### config.mk
export PLATFORM = ihp-sg13g2
export DESIGN_NAME = mmcm_reset_sequencer
export DESIGN_NICKNAME = d
export VERILOG_FILES = /design/src/rtl/mmcm_seq_pkg.sv /design/src/rtl/sync_signal.sv /design/src/rtl/mmcm_reset_sequencer.sv
export SDC_FILE = /design/constraint.sdc
export NUM_CORES = 1
export LEC_CHECK = 0
export ABC_AREA = 1
export BUFFER_PORTS_ARGS = -buffer_cell sg13g2_buf_1
export CORE_ASPECT_RATIO = 1.1
export CORE_MARGIN = 25
export CORE_UTILIZATION = 35
export CTS_CLUSTER_DIAMETER = 80
export DETAILED_ROUTE_END_ITERATION = 7
export SLEW_MARGIN = 10
export SYNTH_ARGS = -nofsm -noshare
export SYNTH_HDL_FRONTEND = slang
export SYNTH_HIERARCHICAL = 1
export SYNTH_SLANG_ARGS = --single-unit
### constraint.sdc
create_clock -name clk -period 1.6 [get_ports clk]
set_input_delay 0.16 -clock clk [delete_from_list [all_inputs] [get_ports clk]]
set_output_delay 0.16 -clock clk [all_outputs]
set_load 0.01 [all_outputs]
### src/rtl/mmcm_seq_pkg.sv
// mmcm_seq_pkg: state encoding, default parameters and sizing helper for mmcm_reset_sequencer
package mmcm_seq_pkg;
    localparam logic [2:0] ST_ASSERT    = 3'd0;
    localparam logic [2:0] ST_WAIT_LOCK = 3'd1;
    localparam logic [2:0] ST_STABLE    = 3'd2;
    localparam logic [2:0] ST_RUN       = 3'd3;
    localparam logic [2:0] ST_FAULT     = 3'd4;

    typedef enum logic [2:0] {
        ASSERT    = ST_ASSERT,
        WAIT_LOCK = ST_WAIT_LOCK,
        STABLE    = ST_STABLE,
        RUN       = ST_RUN,
        FAULT     = ST_FAULT
    } state_t;

    localparam int DEF_RST_PULSE_CYCLES    = 16;
    localparam int DEF_LOCK_TIMEOUT_CYCLES = 65536;
    localparam int DEF_LOCK_STABLE_CYCLES  = 1024;
    localparam int DEF_MAX_RETRIES         = 7;
    localparam int DEF_SYNC_STAGES         = 3;

    function automatic int max3(input int a, input int b, input int c);
        int m;
        m = (a > b) ? a : b;
        return (m > c) ? m : c;
    endfunction
endpackage

### src/rtl/sync_signal.sv
// sync_signal: N-stage single-bit synchronizer, cleared by synchronous reset
module sync_signal #(
    parameter int STAGES = 3
) (
    input  logic clk,
    input  logic rst,
    input  logic d,
    output logic q
);
    logic [STAGES-1:0] ff;

    always_ff @(posedge clk)
        ff <= rst ? '0 : {ff[STAGES-2:0], d};

    assign q = ff[STAGES-1];
endmodule

### src/rtl/mmcm_reset_sequencer.sv
// mmcm_reset_sequencer: pulses MMCM reset, qualifies LOCKED, releases downstream reset.
// Define MMCM_SEQ_RETRY_EN to retry failed lock attempts; otherwise failures go straight to FAULT.
module mmcm_reset_sequencer
    import mmcm_seq_pkg::*;
#(
    parameter int RST_PULSE_CYCLES    = DEF_RST_PULSE_CYCLES,
    parameter int LOCK_TIMEOUT_CYCLES = DEF_LOCK_TIMEOUT_CYCLES,
    parameter int LOCK_STABLE_CYCLES  = DEF_LOCK_STABLE_CYCLES,
    parameter int MAX_RETRIES         = DEF_MAX_RETRIES,
    parameter int SYNC_STAGES         = DEF_SYNC_STAGES
) (
    input  logic                               clk,
    input  logic                               rst,
    input  logic                               locked_in,
    output logic                               mmcm_rst,
    output logic                               rst_out,
    output logic                               ready,
    output logic                               fault,
    output logic                               lock_lost,
    output logic [$clog2(MAX_RETRIES+1)-1:0]   retry_count,
    output logic [2:0]                         state_dbg
);
    localparam int RW = $clog2(MAX_RETRIES + 1);
    localparam int CW = $clog2(max3(RST_PULSE_CYCLES, LOCK_TIMEOUT_CYCLES, LOCK_STABLE_CYCLES)) + 1;

    state_t          state, nxt;
    logic [CW-1:0]   cnt;
    logic [RW-1:0]   retry_nxt;
    logic            lost_nxt, fail, locked_sync;

    sync_signal #(.STAGES(SYNC_STAGES)) u_sync (
        .clk (clk),
        .rst (rst),
        .d   (locked_in),
        .q   (locked_sync)
    );

    always_comb begin
        nxt       = state;
        retry_nxt = retry_count;
        lost_nxt  = lock_lost;
        fail      = 1'b0;
        case (state)
            ASSERT:    nxt = (cnt == CW'(RST_PULSE_CYCLES - 1)) ? WAIT_LOCK : ASSERT;
            WAIT_LOCK: begin
                nxt  = locked_sync ? STABLE : WAIT_LOCK;
                fail = !locked_sync && cnt == CW'(LOCK_TIMEOUT_CYCLES - 1);
            end
            // a drop on the completing cycle must win over promotion to RUN
            STABLE: begin
                fail = !locked_sync;
                nxt  = (locked_sync && cnt == CW'(LOCK_STABLE_CYCLES - 1)) ? RUN : STABLE;
            end
            RUN: if (!locked_sync) begin
                nxt       = ASSERT;
                lost_nxt  = 1'b1;
                retry_nxt = '0;
            end
            default: ;
        endcase
        if (fail) begin
`ifdef MMCM_SEQ_RETRY_EN
            nxt       = (retry_count < RW'(MAX_RETRIES)) ? ASSERT : FAULT;
            retry_nxt = (retry_count < RW'(MAX_RETRIES)) ? retry_count + 1'b1 : retry_count;
`else
            nxt = FAULT;
`endif
        end
    end

    always_ff @(posedge clk) begin
        if (rst) begin
            state       <= ASSERT;
            cnt         <= '0;
            retry_count <= '0;
            lock_lost   <= 1'b0;
            mmcm_rst    <= 1'b1;
            rst_out     <= 1'b1;
            ready       <= 1'b0;
            fault       <= 1'b0;
        end else begin
            state       <= nxt;
            cnt         <= (nxt != state) ? '0 : cnt + CW'(cnt != '1);
            retry_count <= retry_nxt;
            lock_lost   <= lost_nxt;
            mmcm_rst    <= nxt == ASSERT;
            rst_out     <= nxt != RUN;
            ready       <= nxt == RUN;
            fault       <= nxt == FAULT;
        end
    end

    assign state_dbg = state;
endmodule

==> flow_summary.toml, run 1 <==
[layout]
fillers = 486
final_nets = 219
final_util_pct = 40.2
design_area_um2 = 3030
synthToLayoutAreaGrowth_pct = 12.0
drive_gt1_share_pct = 22.4
num_antenna_cells = 0
mostFrequentLayoutCells = "dfrbpq_1 (28), tiehi (28), nand2_1 (22)"

[route]
ant_nets = 0
routedWlPerCell_um = 16.4
drc = 0
vias = 1025
drt-initial-drc-count = 43
firstDrtPassIters = 4
routed_wl_um = 3520
routed_via_density = 4.79

[clocking]
cts.clk_slew.worst_paths_ns = 0.05
ctsHoldBuffers = 0
cts_max_level = 2
cts_resized = 0
cts-root-buf = "buf_4"
cts_setup_buffers = 0
cts_tree = "done"
cts_sinks = 28
clockBufferDepth = 2
cts_buffers = 5
clkLatencyLatePin_ns = 0.20

[global_routing]
first_global_vias = 1043
grt_max_degree = 9
track_usage_pct = 2.78
grt_pass1_wl_um = 5780
grt_overflow_total = 0
antenna_found_initial = 0

[flow_run]
drv_cap = 0

[floorplanning]
num_tap_cells = 0
rows = 24
pin_count = 14
fp.dieArea_um2 = 19000
start_util_pct = 35.9
die_w_um = 134
die_h_um = 142
core-area_um2 = 7530

[logic_synthesis]
synth_seq_area_share_pct = 50.7
synth_cell_types = 24
syn-cell-area_um2 = 2710
synthesis.instances = 172
syn_area_per_cell_um2 = 15.7
ys_ff_latch = 28
yosys_warnings = 4

[placement]
detailed_place.area_um2 = 2960
io_buffer_count = 10
gp_congestion = 0.469
hpwlAfterDp_um = 2860

[critical_path]
r2r_start = "state_dbg[0]"
crit_end = "cnt[9]"
crit_chain = "inv_2 -> nor2_2 -> nand2_1 -> nor2_1 -> nand2_2 -> nand2_2 -> nand2_2 -> nand2_1 -> a21oi_1 -> nand2_2 -> buf_1 -> nor2b_1"
cp-end-kind = "register"
path_class = "reg -> reg"
cp-startpoint = "state_dbg[0]"
reg2reg_setup_slack_ns = 0.19
cp.depth = 12
cp_num_buf_inv = 2
path_delay_family = "simple AND/OR/NAND/NOR gates"
rr_endpoint = "cnt[9]"
r2r_cells = 12
cp_max_fo = 8
critPathRequiredTime_ns = 1.68
cp_slowest_stage_delay_ns = 0.23
worst_setup_path_start_kind = "register"
cp_common_cell = "nand2_2"
worst_path_max_delay_cell = "dfrbpq_1"
arrival_ns = 1.48

[power]
ir_worst_vdd_uv = 4180
power.leakage_nw = 289
power_density_nw_per_um2 = 410

[sta]
slew_viol_final = 0
slew_headroom_pct = 91.6
rsz0062_at_grt = "false"
drv_fanout = 0
final.period_utilization_pct = 88.0
period_needed_ns = 1.41
skew_ns = 0.00508
hold_ws_ns = 0.100
worst_pin_slew_ns = 0.211
setup_viol = 0
fin_setup_tns_ns = 0
finalHoldViolations = 0
max_freq_ghz = 0.710

[worst_hold_path]
timing.hold.worst.class = "in -> reg"

[outcome]
status = "finished clean"
stage by stage:
stage | power (mW) | std cells | worst slack (ns)
finish | 1.24 | 214 | 0.192
global route | 1.29 | 214 | 0.0362
CTS | 1.25 | 214 | 0.164
detailed placement | 1.00 | 209 | 0.153
global placement | 1.00 | 209 | 0.149
floorplan | 0.995 | 200 | 0.433
final cells by class:
cell class                 instances  area (µm²)  area share, %
clock buffer                       5        72.6           2.40
inverter                          20         123           4.07
multi-input combinational        117        1140           37.7
sequential                        28        1370           45.3
tie                               31         225           7.43
timing repair buffer              13        94.3           3.11
registers in the layout, indices dropped and copies added, names as in the netlist:
| signal | flops |
|---|---|
| rst_out | 1 |
| mmcm_rst | 1 |
| lock_lost | 1 |
| fault | 1 |
| cnt | 17 |
| u_sync/ff | 3 |
| ready | 1 |
| state_dbg | 3 |
cell usage after synthesis, drive strengths merged:
| library cell | instances | area share, % |
|---|---|---|
| nand2 | 38 | 12 |
| dfrbpq | 28 | 51 |
| nor2b | 24 | 9.4 |
| nor2 | 21 | 6.6 |
| inv | 20 | 4.6 |
| a21oi | 12 | 4.2 |
| xnor2 | 6 | 3.2 |
| buf | 4 | 1.7 |
| xor2 | 4 | 2.1 |
| nand3 | 3 | 1.0 |
| nor3 | 3 | 1.3 |
| o21ai | 3 | 1.0 |
| tiehi | 2 | 0.54 |
| and2 | 1 | 0.34 |
| nand2b | 1 | 0.34 |
| nand4 | 1 | 0.40 |
| tielo | 1 | 0.27 |
worst min-delay path by stage:
stage / to / slack, ns / from / cells after the start
global placement: u_sync/ff[2] / 0.24 / u_sync/ff[1] / 2
finish: u_sync/ff[0] / 0.10 / locked_in / 3
floorplan: lock_lost / 0.21 / rst / 1
global route: u_sync/ff[0] / 0.09 / locked_in / 3
CTS: u_sync/ff[0] / 0.09 / locked_in / 3
detailed placement: u_sync/ff[1] / 0.24 / u_sync/ff[0] / 2
cells by family (layout without fill, tap and decap cells):
family	after synthesis	in the layout	share of synthesized area (%)
AND/OR/NAND/NOR	92	92	31.7
XOR/XNOR	10	10	5.37
flip-flops	28	28	50.7
AO/OA/AOI/OAI	15	15	5.23
buffers and inverters	24	38	6.24
other	3	31	0.805
worst min-delay path, stage by stage:
cell    delay [ns]
buf_1         0.06
inv_2         0.03
nor2_2        0.02
where the power goes:
part	switching [mW]	internal, mW
clock	0.140	0.116
sequential	0.00406	0.946
combinational	0.0234	0.0139
per-layer routing:
metal | vias up | routed length, µm | global-route usage (%)
Metal3 | 6 | 1410 | 3.92
Metal5 | - | 0 | 0
Metal1 | 597 | - | -
Metal4 | 0 | 78 | 0
Metal2 | 422 | 2030 | 7.66
Power figures use the tool's default switching activity.
==> run 2, diff against run 1 <==
- CELL_PAD_IN_SITES_DETAIL_PLACEMENT: not set -> 2
- CELL_PAD_IN_SITES_GLOBAL_PLACEMENT: not set -> 2
- PLACE_DENSITY_LB_ADDON: not set -> 0.1
- SETUP_SLACK_MARGIN: not set -> 0.02
==> flow_summary.toml, run 2 (synthesis gave the netlist of run 1 again) <==
[clocking]
cts_tree = "done"
cts_buffers = 5
ctsHoldBuffers = 0
cts_sinks = 28
clkLatencyLatePin_ns = 0.20
cts_max_level = 2
cts.clk_slew.worst_paths_ns = 0.05
clockBufferDepth = 2
cts-root-buf = "buf_4"

[critical_path]
path_class = "reg -> reg"
worst_setup_path_start_kind = "register"
critPathRequiredTime_ns = 1.68
path_delay_family = "simple AND/OR/NAND/NOR gates"
arrival_ns = 1.45
cp_slowest_stage_delay_ns = 0.26
cp-end-kind = "register"
worst_path_max_delay_cell = "dfrbpq_1"
cp_max_fo = 8
crit_chain = "nand2_2 -> nor2_2 -> nand2_1 -> nor2_1 -> nand2_1 -> nand2_1 -> nand2_2 -> nand2_1 -> nand3_1 -> nand2_2 -> nand2_2 -> buf_2 -> nor2b_1"
cp_num_buf_inv = 1

[route]
ant_nets = 0
drc = 0
routed_wl_um = 4780
firstDrtPassIters = 4
routed_via_density = 4.87
routedWlPerCell_um = 22.4
vias = 1043
drt-initial-drc-count = 50

[outcome]
status = "finished clean"

[sta]
fin_setup_tns_ns = 0
period_needed_ns = 1.37
final.period_utilization_pct = 85.5
rsz0062_at_grt = "false"
slew_headroom_pct = 91.6
finalHoldViolations = 0
drv_fanout = 0
slew_viol_final = 0
skew_ns = 0.00805
worst_pin_slew_ns = 0.210
max_freq_ghz = 0.731
setup_viol = 0

[global_routing]
track_usage_pct = 3.70
first_global_vias = 1191
antenna_found_initial = 0
grt_max_degree = 9
grt_pass1_wl_um = 7700
grt_overflow_total = 0

[power]
power.leakage_nw = 283
power_density_nw_per_um2 = 414
power_mw = 1.26
ir_worst_vdd_uv = 1740

[floorplanning]
num_tap_cells = 0
pin_count = 14
rows = 24
fp.dieArea_um2 = 19000
core-area_um2 = 7530
start_util_pct = 35.9
die_w_um = 134
die_h_um = 142

[layout]
top_register = "cnt"
design_area_um2 = 3040
fillers = 526
mostFrequentLayoutCells = "dfrbpq_1 (28), tiehi (28), nand2_1 (22)"
num_antenna_cells = 0
synthToLayoutAreaGrowth_pct = 12.3
final_nets = 219
drive_gt1_share_pct = 23.8
largest_register_ffs = 17

[flow_run]
drv_cap = 0

[placement]
hpwlAfterDp_um = 3920
gp_congestion = 0.505
io_buffer_count = 10
detailed_place.area_um2 = 2960

[worst_hold_path]
timing.hold.worst.class = "in -> reg"
run 2: cell count changes in the layout (fill, tap and decap cells not counted):
cell | previous run | this run
buf_1 | 13 | 11
nor2b_2 | 10 | 11
nor2b_1 | 14 | 13
buf_2 | 0 | 2
run 2: power by group:
group          switching (mW)  internal, mW
combinational          0.0256        0.0145
clock                   0.152         0.116
sequential            0.00417         0.946
run 2: final timing paths:
check          startpoint      endpoint  slack [ns]  depth (start not counted)
min             locked_in  u_sync/ff[0]         0.1                          3
min reg2reg  u_sync/ff[1]  u_sync/ff[2]        0.26                          2
max                cnt[5]       cnt[11]        0.23                         13
max reg2reg        cnt[5]       cnt[11]        0.23                         13
run 2: final cells by class:
| class | count | area (µm²) | share of cell area, % |
|---|---|---|---|
| multi-input cells | 117 | 1150 | 37.8 |
| flip-flops and latches | 28 | 1370 | 45.2 |
| inverters | 20 | 123 | 4.06 |
| tie cells | 31 | 225 | 7.41 |
| repair buffers | 13 | 98.0 | 3.23 |
| clock buffers | 5 | 72.6 | 2.39 |
run 2: what timing repair did:
action,CTS,global route
gates resized for setup,0,2
setup buffers,0,0
setup endpoints to repair,0,9
run 2: metrics by stage:
step	setup slack, ns	cells	hold slack [ns]	util [%]
after global routing	0.0668	214	0.0877	40.3
final	0.232	214	0.0993	40.3
after detailed placement	0.165	209	0.248	39.3
after CTS	0.139	214	0.0899	40.2
after floorplan	0.433	200	0.213	-
after global placement	0.190	209	0.242	39.3
run 2: worst register-to-register path, stage delays in order (launching register included):
cell,delay (ns)
dfrbpq_1,0.26
nand2_2,0.09
nor2_2,0.08
nand2_1,0.06
nor2_1,0.07
nand2_1,0.08
nand2_1,0.06
nand2_2,0.06
nand2_1,0.06
nand3_1,0.10
nand2_2,0.06
nand2_2,0.06
buf_2,0.15
nor2b_1,0.07
run 2: layer usage:
layer	vias up	part of all wire [%]	wire, µm	GRT usage [%]
Metal4	0	0	0	0
Metal1	597	-	-	-
Metal5	-	0	0	0
Metal3	0	37	1780	5.12
Metal2	446	63	3000	10.3
==> run 3, diff against run 2 <==
- ABC_AREA: 1 -> not set
- PLACE_DENSITY_LB_ADDON: 0.1 -> 0.2
==> flow_summary.toml, run 3 <==
[logic_synthesis]
syn_area_per_cell_um2 = 17.6
synthesis.instances = 149
yosysTopAreaCellShare_pct = 52.2
synth_commonest_cells = "dfrbpq_1 (28), nand2_1 (11), nor2_1 (11)"
synthFlopType = "dfrbpq_1"
syn-cell-area_um2 = 2630
ys_ff_latch = 28
yosysTopAreaCell = "dfrbpq_1"
synth_seq_area_share_pct = 52.2
synth.area.top_cells = "dfrbpq_1 (52%), nor2_2 (3.7%), a21oi_1 (3.5%), xor2_1 (3.3%), nand2_1 (3.0%)"
synth.most_common_cell = "dfrbpq_1"
yosys_warnings = 4
synth_cell_types = 31

[clocking]
cts_tree = "done"
clkLatencyLatePin_ns = 0.20
cts_buffers = 5
clockBufferDepth = 2
cts-root-buf = "buf_4"
cts.clk_slew.worst_paths_ns = 0.05
cts_max_level = 2
cts_sinks = 28

[critical_path]
r2r_cells = 8
worst_setup_path_start_kind = "register"
worst_path_max_delay_cell = "or4_1"
arrival_ns = 1.56
cp_slowest_stage_delay_ns = 0.25
path_class = "reg -> reg"
cp_max_fo = 7
rr_endpoint = "cnt[2]"
r2r_start = "cnt[1]"
cp-end-kind = "register"
crit_chain = "nand4_1 -> buf_2 -> or4_1 -> o21ai_1 -> a22oi_1 -> mux2_1 -> buf_4 -> nor3_2"
critPathRequiredTime_ns = 1.67
reg2reg_setup_slack_ns = 0.11

[power]
ir_worst_vdd_uv = 4050
power.leakage_nw = 260
power_density_nw_per_um2 = 415

[layout]
design_area_um2 = 2990
mostFrequentLayoutCells = "dfrbpq_1 (28), tiehi (28), buf_1 (20)"
top_register = "cnt"
fillers = 494
final_cell_count_no_fill = 198
largest_register_ffs = 17
drive_gt1_share_pct = 12.1
synthToLayoutAreaGrowth_pct = 13.8
layout.area.seq_um2 = 1370
num_antenna_cells = 0
multi_input_area_um2 = 1100
final_nets = 203

[route]
routedWlPerCell_um = 23.7
drt-initial-drc-count = 68
drt-metal2-wl_um = 2650
dr_wl_metal4_um = 186
route.metal3.wl_um = 1860
vias = 1088
routed_wl_um = 4690
firstDrtPassIters = 4
routed_via_density = 5.49
drc = 0
ant_nets = 0

[worst_hold_path]
holdPathStages = 2
holdPathEnd = "u_sync/ff[0]"
timing.hold.worst.class = "in -> reg"
hp-start = "locked_in"

[sta]
hold_ws_ns = 0.112
final.period_utilization_pct = 93.1
fin_setup_tns_ns = 0
setup_viol = 0
slew_viol_final = 0
skew_ns = 0.00259
finalWorstSetupSlack_ns = 0.111
finalHoldViolations = 0
max_freq_ghz = 0.671
rsz0062_at_grt = "false"
drv_fanout = 0
period_needed_ns = 1.49
worst_pin_slew_ns = 0.254
slew_headroom_pct = 89.9

[global_routing]
grt_pass1_wl_um = 7840
first_global_vias = 1218
antenna_found_initial = 0
grt_max_degree = 9
track_usage_pct = 3.73
grt_overflow_total = 0

[placement]
dp_cells = 190
gp_congestion = 0.478
detailed_place.area_um2 = 2880
io_buffer_count = 10
hpwlAfterDp_um = 3710
pre_cts_ws_ns = 0.107

[floorplanning]
pin_count = 14
rows = 23
core-area_um2 = 7140
die_h_um = 141
die_w_um = 133
fp.dieArea_um2 = 18700
start_util_pct = 36.8
num_tap_cells = 0

[flow_run]
drv_cap = 0

[outcome]
status = "finished clean"
[run 3: worst max path at each step]
stage	cells past startpoint	slack (ns)	to	from
floorplan	9	0.22	cnt[16]	state_dbg[2]
global placement	7	0.14	cnt[7]	cnt[0]
detailed placement	7	0.11	cnt[6]	cnt[0]
CTS	7	0.06	cnt[6]	cnt[0]
global route	8	0.02	cnt[1]	cnt[0]
finish	8	0.11	cnt[2]	cnt[1]
[run 3: layer usage]
layer	track usage [%]	part of all wire, %	vias to the layer above
Metal1	-	-	603
Metal2	10.0	56	461
Metal5	0	0	-
Metal3	5.38	40	24
Metal4	0.0743	4.0	0
[run 3: cell type report]
class / instances / share of cell area (%)
tie: 31 / 7.52
multi-input combinational: 105 / 37.0
sequential: 28 / 45.9
timing repair buffer: 23 / 6.13
clock buffer: 5 / 2.43
inverter: 6 / 1.09
[run 3: stage by stage]
step	power, mW	util, %
after floorplan	0.992	-
after global placement	0.990	40.3
after detailed placement	0.992	40.3
after CTS	1.25	41.3
after global routing	1.28	41.9
final	1.24	41.9
[run 3: what timing repair did]
item / in CTS / in global routing
hold endpoints to repair: 0 / 0
setup buffers: 0 / 3
endpoints found under the setup margin: 0 / 15
gates resized for setup: 0 / 3
hold buffers: 0 / 0
[run 3: cells by family (layout without fill, tap and decap cells)]
group	Yosys count	in the layout	synth area share, %
compound gates	21	21	7.52
xor+xnor	8	8	4.42
buf+inv	13	34	5.32
flops	28	28	52.2
mux	2	2	1.38
other cells	3	31	0.829
simple gates	74	74	28.3
[run 3: power by group]
group / switching, mW / internal (mW)
logic: 0.0218 / 0.00903
clock network: 0.144 / 0.116
registers: 0.00481 / 0.944
[run 3: worst max-delay path: cells and delay by family, from the launching register on]
kind	cells	cell delay, ns
mux	1	0.20
buf+inv	2	0.26
compound gates	2	0.22
simple gates	3	0.47
flops	1	0.22
